[config.mk]
export PLATFORM = ihp-sg13g2
export DESIGN_NAME = game_countdown_timer
export DESIGN_NICKNAME = d
export VERILOG_FILES = /design/src/rtl/game_countdown_timer.sv
export SDC_FILE = /design/constraint.sdc
export NUM_CORES = 1
export LEC_CHECK = 0
export BUFFER_PORTS_ARGS = -buffer_cell sg13g2_buf_1
export CORE_MARGIN = 20
export CORE_UTILIZATION = 31
export CTS_CLUSTER_SIZE = 4
export DETAILED_ROUTE_END_ITERATION = 7
export PLACE_DENSITY = 0.51
export SLEW_MARGIN = 20
export SYNTH_ARGS = -nofsm -noshare
export SYNTH_HDL_FRONTEND = slang
export SYNTH_SLANG_ARGS = --single-unit
[constraint.sdc]
create_clock -name clk -period 6.7 [get_ports clk]
set_input_delay 0.67 -clock clk [delete_from_list [all_inputs] [get_ports clk]]
set_output_delay 0.67 -clock clk [all_outputs]
set_load 0.03 [all_outputs]
[src/rtl/game_countdown_timer.sv]
// game_countdown_timer
//   Level countdown timer (MM:SS). Counts down the remaining level time on the
//   one-second tick and drives four BCD digits to the HUD. It also flags low time
//   and expiry to game control, and handles start, pause, resume, bonus time and
//   reload.
//
//   Ports
//     clk        system clock
//     resetN     asynchronous, active-low reset
//     tick       one-clock one-second strobe
//     start      pulse: start from IDLE / resume from PAUSED
//     pause      pulse: pause while RUNNING
//     load       pulse: reload initial time and return to IDLE (highest priority)
//     add_bonus  pulse: add BONUS_SECS, saturating at 99:59
//     min_tens, min_ones, sec_tens, sec_ones   registered BCD digits of remaining time
//     running    state is RUNNING
//     time_up    one-clock pulse when the count reaches 0
//     expired    state is EXPIRED
//     warning    remaining time is in 1..WARN_SECS while RUNNING or PAUSED
//     blink      HUD blink phase while warning
//
//   state   | meaning
//   IDLE    | loaded, waiting for start; ticks ignored
//   RUNNING | each tick consumes one second
//   PAUSED  | ticks ignored, waiting for start to resume
//   EXPIRED | count is 0; only load leaves this state
module game_countdown_timer #(
  parameter int INIT_MIN   = 3,
  parameter int INIT_SEC   = 0,
  parameter int WARN_SECS  = 10,
  parameter int BONUS_SECS = 5
) (
  input  logic       clk,
  input  logic       resetN,
  input  logic       tick,
  input  logic       start,
  input  logic       pause,
  input  logic       load,
  input  logic       add_bonus,
  output logic [3:0] min_tens,
  output logic [3:0] min_ones,
  output logic [3:0] sec_tens,
  output logic [3:0] sec_ones,
  output logic       running,
  output logic       time_up,
  output logic       expired,
  output logic       warning,
  output logic       blink
);

  typedef enum logic [1:0] {IDLE, RUNNING, PAUSED, EXPIRED} state_t;

  localparam logic [12:0] INIT    = 13'(INIT_MIN * 60 + INIT_SEC);
  localparam logic [13:0] MAX_CNT = 14'd5999;
  localparam logic [13:0] BONUS   = 14'(BONUS_SECS);
  localparam logic [12:0] WARN    = 13'(WARN_SECS);
  localparam logic [3:0]  INIT_MT = 4'(INIT_MIN / 10);
  localparam logic [3:0]  INIT_MO = 4'(INIT_MIN % 10);
  localparam logic [3:0]  INIT_ST = 4'(INIT_SEC / 10);
  localparam logic [3:0]  INIT_SO = 4'(INIT_SEC % 10);

  state_t      state, state_nxt;
  logic [12:0] cnt, cnt_nxt;
  logic        time_up_nxt;
  logic        blink_r, blink_nxt;
  logic [13:0] bonus_sum, bonus_tick_sum;
  logic [12:0] bonus_cnt, bonus_tick_cnt;
  logic [6:0]  mins, secs;
  logic        warn_nxt;

  // 14-bit sums so the saturation compare sees the carry out of 13 bits.
  assign bonus_sum      = {1'b0, cnt} + BONUS;
  assign bonus_tick_sum = bonus_sum - 14'd1;
  assign bonus_cnt      = (bonus_sum > MAX_CNT) ? 13'd5999 : 13'(bonus_sum);
  assign bonus_tick_cnt = (bonus_tick_sum > MAX_CNT) ? 13'd5999 : 13'(bonus_tick_sum);

  always_ff @(posedge clk or negedge resetN) begin
    if (!resetN) begin
      state   <= IDLE;
      cnt     <= INIT;
      time_up <= 1'b0;
      blink_r <= 1'b0;
    end else begin
      state   <= state_nxt;
      cnt     <= cnt_nxt;
      time_up <= time_up_nxt;
      blink_r <= blink_nxt;
    end
  end

  always_comb begin
    state_nxt   = state;
    cnt_nxt     = cnt;
    time_up_nxt = 1'b0;
    blink_nxt   = warning ? blink_r : 1'b0;
    if (load) begin
      state_nxt = IDLE;
      cnt_nxt   = INIT;
      blink_nxt = 1'b0;
    end else begin
      case (state)
        IDLE: begin
          if (add_bonus) cnt_nxt = bonus_cnt;
          if (start) state_nxt = RUNNING;
        end
        RUNNING: begin
          if (pause) state_nxt = PAUSED;
          if (tick && warning) blink_nxt = ~blink_r;
          // A bonus landing on the same tick absorbs the decrement, so it can never expire.
          if (tick && add_bonus) cnt_nxt = bonus_tick_cnt;
          else if (tick && cnt == 13'd1) begin
            cnt_nxt     = 13'd0;
            state_nxt   = EXPIRED;
            time_up_nxt = 1'b1;
          end else if (tick) cnt_nxt = cnt - 13'd1;
          else if (add_bonus) cnt_nxt = bonus_cnt;
        end
        PAUSED: begin
          if (add_bonus) cnt_nxt = bonus_cnt;
          if (start) state_nxt = RUNNING;
        end
        EXPIRED: ;
        default: state_nxt = IDLE;
      endcase
    end
  end

  assign running = (state == RUNNING);
  assign expired = (state == EXPIRED);
  // The blink register can lag warning's fall by a cycle; gating keeps the output at 0.
  assign blink   = blink_r & warning;

  assign mins     = 7'(cnt / 13'd60);
  assign secs     = 7'(cnt % 13'd60);
  assign warn_nxt = ((state == RUNNING) || (state == PAUSED)) && (cnt != 13'd0) && (cnt <= WARN);

  always_ff @(posedge clk or negedge resetN) begin
    if (!resetN) begin
      min_tens <= INIT_MT;
      min_ones <= INIT_MO;
      sec_tens <= INIT_ST;
      sec_ones <= INIT_SO;
      warning  <= 1'b0;
    end else begin
      min_tens <= 4'(mins / 7'd10);
      min_ones <= 4'(mins % 7'd10);
      sec_tens <= 4'(secs / 7'd10);
      sec_ones <= 4'(secs % 7'd10);
      warning  <= warn_nxt;
    end
  end

endmodule

# Word level (Yosys, flattened, before mapping)
# Index checks and enable logic that the tools add are counted.
[totals]
ff_bits = 34
inputBits = 7
output_inout_bits = 21
wordCells = 61
[op_classes]
n_addsub = 3
div = 6
n_lt_le_gt_ge = 3
eq_ne = 5
mux = 22
bitwise_logic = 2
n_reduce_logical = 11
[ops]
columns = ["op", "n"]
rows = [
  ["13-bit two-way mux", 7],
  ["14-bit by 13-bit greater-than comparator with 1-bit output, second input constant", 2],
  ["13-bit case mux with 2 select lines", 1],
  ["13-bit by 3-bit adder with 14-bit output, second input constant", 1],
  ["7-bit by 4-bit divider with 7-bit output, second input constant", 2],
  ["7-bit by 4-bit remainder unit with 7-bit output, second input constant", 2],
  ["14-bit by 1-bit subtractor with 14-bit output, second input constant", 1],
  ["13-bit by 6-bit divider with 13-bit output, second input constant", 1],
  ["13-bit by 1-bit equality test with 1-bit output, second input constant", 1],
  ["13-bit by 4-bit <= comparator with 1-bit output, second input constant", 1],
  ["13-bit by 6-bit remainder unit with 13-bit output, second input constant", 1],
  ["13-bit nonzero test", 1],
  ["13-bit by 1-bit subtractor with 13-bit output, second input constant", 1],
  ["2-bit two-way mux", 5],
  ["1-bit two-way mux", 8],
  ["1-bit logical AND", 5],
  ["2-bit equality test, second input constant", 2],
  ["2-bit case mux with 2 select lines", 1],
  ["3-bit by 1-bit inequality test with 1-bit output, second input constant", 1],
  ["3-bit nonzero test", 1],
  ["2-bit by 1-bit equality test with 1-bit output, second input constant", 1],
  ["2-bit zero test", 1],
  ["2-bit AND reduction", 1],
  ["2-bit OR reduction", 1],
  ["3 further kinds", 3],
]

# Logic depth before layout (Yosys ltp)
# Gate-level depths: netlist (run 1).
[depth]
word_depth = 9
ltp_mapped = 22
depth_no_buf = 15

# Least setup slack after synthesis (run 1)
# OpenSTA, ideal clock, no wires.
[synth_timing]
path_type = "reg-to-reg"
start = "register cnt[11]"
end = "register sec_tens[0]"
setup_time_ps = 119
arrival_time_ps = 2446
path_slack_ps = 4136
stages_incl_launch_ff = 20
n_path_buf = 5
synth_period_minus_slack_ps = 2564
cell_sequence = "dfrbpq_1 > buf_2 > xnor2_1 > o21ai_1 > o21ai_1 > buf_2 > nand3_1 > mux2_1 > buf_4 > xnor2_1 > and3_2 > o21ai_1 > and2_1 > buf_2 > nor4_2 > a21o_1 > buf_1 > and4_1 > nor3_1 > a21o_1"
[synth_between]
elab_chain_cells = 2
[synth_lines]
columns = ["item", "line_no", "source"]
rows = [
  ["from (decl)", "63", "logic [12:0] cnt, cnt_nxt;"],
  ["from (signal assigned)", "85", "cnt <= cnt_nxt;"],
  ["13-bit by 6-bit remainder unit with 13-bit output", "134", "assign secs = 7'(cnt % 13'd60);"],
  ["7-bit by 4-bit divider with 7-bit output", "147", "sec_tens <= 4'(secs / 7'd10);"],
  ["to (signal assigned)", "147", ""],
  ["to (decl)", "42", "output logic [3:0] sec_tens,"],
]
# No other way between the ends.
# A chain may end at the register's enable or synchronous reset.

# Worst setup path in the final report (run 1)
[layout_timing]
start = "register cnt[11]"
end = "register sec_ones[1]"
[layout_between]
elab_chain_cells = 2
[layout_lines]
columns = ["item", "line_no", "source"]
rows = [
  ["13-bit by 6-bit remainder unit with 13-bit output", "134", ""],
  ["7-bit by 4-bit remainder unit with 7-bit output", "148", "sec_ones <= 4'(secs % 7'd10);"],
  ["to (signal assigned)", "148", ""],
  ["to (decl)", "43", "output logic [3:0] sec_ones,"],
]
# No other way between the ends.

==> results of run 1 <==
worst max path at each step:
stage | to | slack, ns | cells past startpoint
2_1_floorplan | sec_tens[0] | 4.14 | 19
5_1_grt | sec_ones[1] | 2.72 | 17
3_3_place_gp | sec_tens[0] | 3.32 | 17
4_1_cts | sec_ones[1] | 3.15 | 17
3_5_place_dp | sec_tens[0] | 3.16 | 17
6_report | sec_ones[1] | 3.11 | 17
layout make-up:
class                           instances  share of cell area
Timing Repair Buffer                   76              0.0753
Clock buffer                            9              0.0290
Multi-Input combinational cell        477               0.648
Tie cell                                1            0.000991
Sequential cell                        33               0.221
Clock inverter                          7             0.00520
Inverter                               28              0.0211
report_power, final:
part           internal (mW)  total [mW]  switching (mW)
combinational          0.145       0.387           0.242
sequential             0.319       0.328         0.00929
clock                  0.102       0.170          0.0679
total                  0.566       0.886           0.319
routing by layer:
| metal | GRT usage | part of all wire | vias to the layer above |
|---|---|---|---|
| Metal1 | - | - | 2196 |
| Metal2 | 0.143 | 0.50 | 2006 |
| Metal4 | 0.000865 | 0.039 | 8 |
| Metal3 | 0.0964 | 0.46 | 142 |
| Metal5 | 0 | 0.0022 | - |
worst min-delay path: stages (launching register included):
cell and delay, ns:
dfrbpq_1 0.18, inv_1 0.04, nor3_1 0.04
flip-flops by register name, indices dropped and copies added (netlist names):
name / flops
state: 2
cnt: 13
time_up: 1
min_ones: 4
blink_r: 1
warning: 1
min_tens: 4
sec_tens: 3
sec_ones: 4
metrics by stage:
| step | hold WS (ns) | area [sq um] | util |
|---|---|---|---|
| 4_1_cts | 0.291 | 7320 | 0.330 |
| 5_1_grt | 0.315 | 7320 | 0.330 |
| 2_1_floorplan | 0.191 | 7070 | - |
| 3_5_place_dp | 0.286 | 7070 | 0.318 |
| 6_report | 0.293 | 7320 | 0.330 |
| 3_3_place_gp | 0.272 | 7070 | 0.318 |
synth_stat cells (4+ instances only):
cell and n:
a21o_1 19, a21oi_1 59, a221oi_1 28, a22oi_1 21, and2_1 23, and3_1 5
and4_1 4, buf_1 45, buf_2 14, dfrbpq_1 33, inv_1 27, mux2_1 13
nand2_1 50, nand2b_1 10, nand3_1 20, nand4_1 9, nor2_1 67, nor2b_1 6
nor3_1 27, nor4_1 8, o21ai_1 64, or2_1 10, xnor2_1 16, xor2_1 5
cells by family after synthesis:
logic type             after synthesis
XOR/XNOR                            21
AO/OA/AOI/OAI                      192
multiplexers                        13
AND/OR/NAND/NOR                    251
flip-flops                          33
other                                1
buffers and inverters               92
==> flow_metrics.py, run 1 <==
metrics = {
    "sta": {
        "setup_violations": 0,
        "finalHoldViolCount": 0,
        "worstMarginPinSlew_ns": 0.451,
        "clock_skew_ns": 0.00512,
        "fin_setup_tns_ns": 0,
        "drv_fanout": 0,
        "slew_violations": 0,
        "slew_headroom": 0.820,
        "rsz0062_at_grt": "no",
        "fmax_mhz": 279,
        "period_share": 0.535,
        "post-route-min-period_ns": 3.59,
        "fin_ws_ns": 3.11,
    },
    "synthesis": {
        "synth_mux_area_frac": 0.0334,
        "synthSimpleGateAreaFrac": 0.311,
        "synth_top_cell_by_area": "dfrbpq_1",
        "synthCells": 603,
        "synth.avg_cell_area_sq_um": 11.7,
        "synth_top_area_share": 0.229,
        "synth_ff_type": "dfrbpq_1",
        "synth_comb_area_leader": "simple AND/OR/NAND/NOR gates",
        "syn_nets": 610,
        "synth_xor_xnor_area_share": 0.0431,
        "synth_seq_cells": 33,
        "synth-compound-area-share": 0.284,
        "yosysUniqueCellTypes": 35,
        "ys_seq_area_frac": 0.229,
        "synthTopCellsByArea": "dfrbpq_1, o21ai_1, a21oi_1",
        "syn_area_sq_um": 7070,
        "yosysWarningCount": 1,
    },
    "detailed_routing": {
        "drc": 0,
        "postRouteAntennaNets": 0,
        "wl_metal3_mm": 7.43,
        "wl_metal4_um": 626,
        "routed_wl_mm": 16.1,
        "via_per_inst": 6.90,
        "first_pass_iters": 4,
        "wl_per_cell_um": 25.6,
        "num_vias": 4352,
        "wl_metal2_mm": 8.04,
        "first_iter_violations": 288,
    },
    "worst_setup_path": {
        "critPathMaxStageDelay_ns": 0.43,
        "critPathBufInv": 2,
        "cp-end-kind": "flop",
        "critPathKind": "flop to flop",
        "required_ns": 6.76,
        "cp.arrival_ns": 3.65,
        "path_max_fanout": 8,
        "r2r_slack_ns": 3.11,
        "r2r-start": "cnt[11]",
        "crit_top_cell": "o21ai_1",
        "cp_slowest_cell": "a221oi_1",
        "r2r_cells": 17,
        "worstSetupStartpoint": "cnt[11]",
        "cp_top_family": "compound AO/OA/AOI/OAI gates",
        "cp_cell_sequence": "buf_1 > nor2b_2 > a22oi_1 > o21ai_1 > nand3_1 > mux2_1 > xnor2_1 > buf_1 > and3_2 > o21ai_1 > o21ai_1 > nor4_2 > a221oi_1 > or2_1 > nand3_1 > nand3b_1 > a21o_1",
        "r2r_end": "sec_ones[1]",
        "cp-start-kind": "flop",
    },
    "cells_and_area": {
        "diodes": 0,
        "layout.nets": 633,
        "synthToLayoutAreaGrowth_pct": 3.65,
        "layout-drive-gt1-share": 0.0269,
        "final_cells": 631,
        "layout_common_cells": "buf_1, nor2_1, o21ai_1",
        "multi_input_area_sq_um": 4740,
        "regArea_sq_um": 1620,
        "mostFrequentLayoutCell": "buf_1",
        "fill_cells": 1548,
    },
    "grt": {
        "grt_max_degree": 9,
        "grt_usage": 0.0587,
        "grt_pass1_wl_mm": 25.3,
        "first_global_vias": 4142,
        "grt-ovfl-total": 0,
        "antenna_found_initial": 0,
    },
    "clock_network": {
        "clock_sinks": 33,
        "cts_setup_buffers": 0,
        "cts_resized": 0,
        "cts_buffers": 9,
        "ctsHoldBuffers": 0,
        "cts.clk_slew.worst_paths_ns": 0.03,
        "htree_num_levels": 3,
        "cts_tree": "built",
        "clockRootBuffer": "buf_8",
        "clk-insertion-delay-late_ns": 0.18,
        "clk_path_buf_depth": 2,
    },
    "hold_path": {
        "hold_start": "warning",
        "hold_depth": 2,
        "hp-class": "flop to flop",
        "hold_end": "blink_r",
    },
    "floorplan": {
        "taps": 0,
        "fp.dieW_um": 191,
        "dieHeight_um": 191,
        "core_area_sq_um": 22200,
        "die-area_sq_um": 36500,
        "placementRows": 39,
        "ioPinCount": 28,
        "start_util": 0.318,
    },
    "job": {
        "drv_cap": 0,
    },
    "power": {
        "p_leak_nw": 945,
        "p_total_uw": 886,
        "power_density_nw_per_um2": 121,
        "ir_drop_uv": 1790,
    },
    "placed_design": {
        "dpl.hpwl_mm": 12.4,
        "place_inst": 615,
        "place.port_buffers": 26,
        "place_congestion": 0.498,
        "pre_cts_ws_ns": 3.16,
    },
    "status": {
        "status": "finished, final reports clean",
    },
}
No activity file was read; power rests on OpenSTA's default activity.
==> run 2: changes to the inputs <==
- clock period: 6.7 -> 3.35 ns (I/O delays scaled with it)
==> run 2 against run 1 <==
Final cell count up 1.7%. Design area rose by 1.2%. Combinational power is 110% higher. Sequential share of layout area fell by 0.26 points. Fmax rose by 15%. Die area unchanged. Non-clock buffer count is 11 higher. Sequential power increased by 100%. Utilization grew 0.39 points. Critical endpoint is now sec_ones[2].
==> flow_metrics.py, run 2 (synthesized netlist as in run 1, its figures left out) <==
metrics = {
    "detailed_routing": {
        "postRouteAntennaNets": 0,
        "first_pass_iters": 4,
        "first_iter_violations": 290,
        "wl_per_cell_um": 25.1,
        "num_vias": 4406,
        "routed_wl_mm": 16.1,
        "via_per_inst": 6.86,
        "drc": 0,
    },
    "sta": {
        "post-route-min-period_ns": 3.11,
        "fmax_mhz": 322,
        "setup_violations": 0,
        "rsz0062_at_grt": "no",
        "slew_violations": 0,
        "drv_fanout": 0,
        "period_share": 0.928,
        "fin_setup_tns_ns": 0,
        "slew_headroom": 0.849,
        "finalHoldViolCount": 0,
        "worstMarginPinSlew_ns": 0.377,
        "clock_skew_ns": 0.00407,
        "fin_ws_ns": 0.241,
    },
    "worst_setup_path": {
        "path_max_fanout": 8,
        "r2r_slack_ns": 0.24,
        "cp-end-kind": "flop",
        "required_ns": 3.40,
        "cp-start-kind": "flop",
        "r2r_cells": 18,
        "critPathKind": "flop to flop",
        "cp.arrival_ns": 3.16,
    },
    "grt": {
        "gr-max-usage-layer": "Metal2",
        "antenna_found_initial": 0,
        "use_metal4": 0.000618,
        "grt_usage": 0.0598,
        "metal3_usage": 0.100,
        "grt-ovfl-total": 0,
        "metal2_usage": 0.143,
        "grt_max_degree": 9,
        "first_global_vias": 4370,
        "grt_pass1_wl_mm": 26.2,
    },
    "power": {
        "ir_drop_uv": 5510,
        "p_leak_nw": 943,
        "p_total_mw": 1.80,
        "power_density_nw_per_um2": 243,
    },
    "cells_and_area": {
        "fin_area_sq_um": 7410,
        "regMostFlops": "cnt",
        "fin_util": 0.333,
        "diodes": 0,
        "mostFrequentLayoutCell": "buf_1",
        "synthToLayoutAreaGrowth_pct": 4.88,
        "fill_cells": 1532,
        "layout_common_cells": "buf_1, nor2_1, o21ai_1",
        "layout.nets": 644,
        "largest_register_ffs": 13,
        "layout-drive-gt1-share": 0.0327,
    },
    "clock_network": {
        "clock_sinks": 33,
        "clk_path_buf_depth": 2,
        "cts_buffers": 9,
        "htree_num_levels": 3,
        "cts_tree": "built",
        "clk-insertion-delay-late_ns": 0.17,
        "ctsHoldBuffers": 0,
        "cts.clk_slew.worst_paths_ns": 0.03,
        "clockRootBuffer": "buf_8",
    },
    "floorplan": {
        "taps": 0,
        "die-area_sq_um": 36500,
        "core_area_sq_um": 22200,
        "placementRows": 39,
        "start_util": 0.318,
        "dieHeight_um": 191,
        "ioPinCount": 28,
        "fp.dieW_um": 191,
    },
    "placed_design": {
        "place.port_buffers": 26,
        "pre_cts_ws_ns": 0.215,
        "place_congestion": 0.502,
        "detailed_place.area_sq_um": 7120,
        "dpl.hpwl_mm": 12.5,
    },
    "job": {
        "drv_cap": 0,
    },
    "status": {
        "status": "finished, final reports clean",
    },
    "hold_path": {
        "hold_depth": 2,
        "hp-class": "flop to flop",
    },
}
-- run 2: cell types whose count changed in the layout (fill, tap and decap cells not counted) --
cell,delta
buf_1,+7
buf_2,+4
-- run 2: report_power, final --
| group | total [mW] | internal (mW) | switching [mW] |
|---|---|---|---|
| clock | 0.339 | 0.204 | 0.135 |
| sequential | 0.658 | 0.638 | 0.0200 |
| combinational | 0.803 | 0.305 | 0.498 |
| total | 1.80 | 1.15 | 0.653 |
-- run 2: final timing paths --
| check | from | end |
|---|---|---|
| max in group asynchronous | resetN | min_ones[2] |
| max | cnt[9] | sec_ones[2] |
| min in group asynchronous | resetN | state[1] |
| min reg2reg | warning | blink_r |
| max reg2reg | cnt[9] | sec_ones[2] |
| min | warning | blink_r |
-- run 2: metrics by stage --
step           hold WS [ns]  instances
2_1_floorplan         0.191        603
3_3_place_gp          0.271        621
6_report              0.300        642
5_1_grt               0.321        642
4_1_cts               0.296        637
3_5_place_dp          0.282        621
-- run 2: metal layers --
metal | up-vias | routed length [um]
Metal1 | 2218 | -
Metal2 | 2066 | 7910
Metal3 | 120 | 7660
Metal4 | 2 | 564
Metal5 | - | 6
-- run 2: worst max-delay path, cell delays in order (launching register included) --
cell	delay (ns)
dfrbpq_1	0.27
buf_2	0.17
and2_1	0.18
nand2_1	0.08
a22oi_1	0.18
nor3_1	0.10
a21oi_2	0.16
nand4_1	0.18
a221oi_1	0.25
buf_2	0.18
or3_1	0.13
o21ai_1	0.15
nor4_2	0.23
a22oi_1	0.22
buf_1	0.19
inv_2	0.08
a21oi_1	0.07
o21ai_1	0.11
a22oi_1	0.07
-- run 2: area by class of cell --
type,instances,area (sq um),share of cell area
Clock buffer,9,212,0.0286
Sequential cell,33,1620,0.218
Timing Repair Buffer,87,639,0.0862
Clock inverter,7,38.1,0.00514
Multi-Input combinational cell,477,4740,0.640
Tie cell,1,7.26,0.000979
Inverter,28,154,0.0208
-- run 2: repair_timing --
action / CTS / global route
setup buffers: 0 / 5
setup endpoints to repair: 0 / 5
resized for setup: 0 / 2
==> run 3: changes to the inputs <==
- PLACE_DENSITY: 0.51 -> 0.53
==> run 3 against run 2 <==
Utilization rose by 0.20 points. Global-route usage barely moved. Fmax increased by 1.1%. Final cell count is 1.1% higher. Via count grew 1.1%. Clock power barely moved. Clock skew barely moved. Non-clock buffer count increased by 7. Wire length down 0.43%. Register-to-register slack better by 0.03 ns. Largest power group unchanged. Highest routed layer unchanged.
==> flow_metrics.py, run 3 (synthesized netlist as in run 1, its figures left out) <==
metrics = {
    "hold_path": {
        "hold_start": "warning",
        "hold_end": "blink_r",
        "hp-class": "flop to flop",
        "hold_depth": 2,
    },
    "floorplan": {
        "dieHeight_um": 191,
        "start_util": 0.318,
        "taps": 0,
        "fp.dieW_um": 191,
        "core_area_sq_um": 22200,
        "ioPinCount": 28,
        "die-area_sq_um": 36500,
        "placementRows": 39,
    },
    "power": {
        "sw_frac_of_total": 0.358,
        "power.internal_mw": 1.15,
        "p_seq_frac": 0.366,
        "ir_drop_uv": 3690,
        "p_leak_nw": 942,
        "power.switching_uw": 643,
        "clock_power_share": 0.187,
        "p_comb_frac": 0.447,
        "power_density_nw_per_um2": 241,
    },
    "clock_network": {
        "cts_resized": 0,
        "clk_path_buf_depth": 2,
        "cts.clk_slew.worst_paths_ns": 0.03,
        "clockRootBuffer": "buf_8",
        "htree_num_levels": 3,
        "cts_tree": "built",
        "clock_sinks": 33,
        "cts_buffers": 9,
        "clk-insertion-delay-late_ns": 0.17,
        "ctsHoldBuffers": 0,
    },
    "placed_design": {
        "place.port_buffers": 26,
        "detailed_place.area_sq_um": 7130,
        "place_inst": 623,
        "place_congestion": 0.491,
        "dpl.hpwl_mm": 12.5,
    },
    "sta": {
        "hold_ws_ns": 0.286,
        "finalHoldViolCount": 0,
        "slew_violations": 0,
        "period_share": 0.918,
        "worstMarginPinSlew_ns": 0.380,
        "drv_fanout": 0,
        "slew_headroom": 0.849,
        "clock_skew_ns": 0.00385,
        "setup_violations": 0,
        "post-route-min-period_ns": 3.08,
        "fmax_mhz": 325,
        "fin_setup_tns_ns": 0,
    },
    "cells_and_area": {
        "layout-drive-gt1-share": 0.0277,
        "diodes": 0,
        "regMostFlops": "cnt",
        "final_cells": 649,
        "mostFrequentLayoutCell": "buf_1",
        "fin_area_sq_um": 7460,
        "fill_cells": 1518,
        "fin_util": 0.336,
        "layout_common_cells": "buf_1, nor2_1, o21ai_1",
        "largest_register_ffs": 13,
        "synthToLayoutAreaGrowth_pct": 5.52,
        "layout.nets": 651,
    },
    "worst_setup_path": {
        "critPathMaxStageDelay_ns": 0.25,
        "critPathKind": "flop to flop",
        "critPathBufInv": 3,
        "cp-end-kind": "flop",
        "cp_cell_sequence": "buf_1 > nand2_1 > a21o_1 > a22oi_1 > nand2b_1 > a21oi_2 > nand4_1 > a221oi_1 > buf_1 > or3_1 > a21o_1 > nand2_1 > o21ai_1 > nand2_2 > buf_1 > mux2_1 > o21ai_1 > a21o_1",
        "r2r_end": "sec_ones[1]",
        "r2r_slack_ns": 0.27,
        "cp_top_family": "compound AO/OA/AOI/OAI gates",
        "required_ns": 3.41,
        "cp_slowest_cell": "a221oi_1",
        "worstSetupStartpoint": "cnt[8]",
        "path_max_fanout": 8,
        "r2r-start": "cnt[8]",
        "cp-start-kind": "flop",
        "r2r_cells": 18,
        "cp.arrival_ns": 3.13,
    },
    "detailed_routing": {
        "routed_wl_mm": 16.1,
        "postRouteAntennaNets": 0,
        "wl_per_cell_um": 24.8,
        "drc": 0,
        "first_iter_violations": 370,
        "via_per_inst": 6.86,
        "first_pass_iters": 4,
        "num_vias": 4455,
    },
    "grt": {
        "antenna_found_initial": 0,
        "grt-ovfl-total": 0,
        "grt_max_degree": 9,
        "first_global_vias": 4236,
        "grt_usage": 0.0594,
        "grt_pass1_wl_mm": 25.8,
    },
    "job": {
        "drv_cap": 0,
    },
    "status": {
        "status": "finished, final reports clean",
    },
}
## run 3: changes by cell type in the layout (fill, tap and decap cells not counted)
cell / delta
buf_1: +10
buf_2: -3
## run 3: routing by layer
metal	GRT usage	vias to the layer above	wire length, um
Metal5	0	-	41
Metal4	0.00148	3	981
Metal3	0.0985	180	7320
Metal2	0.143	2031	7740
Metal1	-	2241	-
## run 3: cell type report
type / instances / area, sq um / area share
Timing Repair Buffer: 94 / 684 / 0.0917
Clock inverter: 7 / 38.1 / 0.00511
Tie cell: 1 / 7.26 / 0.000973
Multi-Input combinational cell: 477 / 4740 / 0.636
Sequential cell: 33 / 1620 / 0.217
Clock buffer: 9 / 212 / 0.0285
Inverter: 28 / 154 / 0.0207
## run 3: worst max-delay path by stage
| stage | end | slack [ns] | depth (start not counted) |
|---|---|---|---|
| global route | sec_ones[2] | -0.05 | 18 |
| finish | sec_ones[1] | 0.27 | 18 |
| detailed placement | sec_ones[1] | 0.15 | 16 |
| floorplan | sec_tens[0] | 0.79 | 19 |
| CTS | sec_ones[1] | 0.14 | 16 |
| global placement | sec_ones[2] | 0.29 | 18 |
## run 3: power by group through the flow
stage               clock [mW]  sequential (mW)  combinational (mW)
finish                   0.336            0.657               0.803
global route             0.365            0.662               0.889
CTS                      0.346            0.657               0.779
detailed placement           0            0.662               0.776
global placement             0            0.662               0.770
floorplan                    0            0.695               0.594
## run 3: timing repair
action | CTS | global route
endpoints found under the setup margin | 0 | 6
endpoints found under the hold margin | 0 | 0
setup buffers | 0 | 10
## run 3: through the flow
step | worst slack, ns | power [mW]
5_1_grt | -0.0523 | 1.92
4_1_cts | 0.144 | 1.78
6_report | 0.274 | 1.80
2_1_floorplan | 0.786 | 1.29
3_5_place_dp | 0.154 | 1.44
3_3_place_gp | 0.292 | 1.43
## run 3: worst reg2reg max path, delay by kind of cell (launching register included)
family,cells,stage delay [ns]
buf+inv,3,0.49
flops,1,0.24
compound gates,8,1.33
simple gates,6,0.78
mux,1,0.13
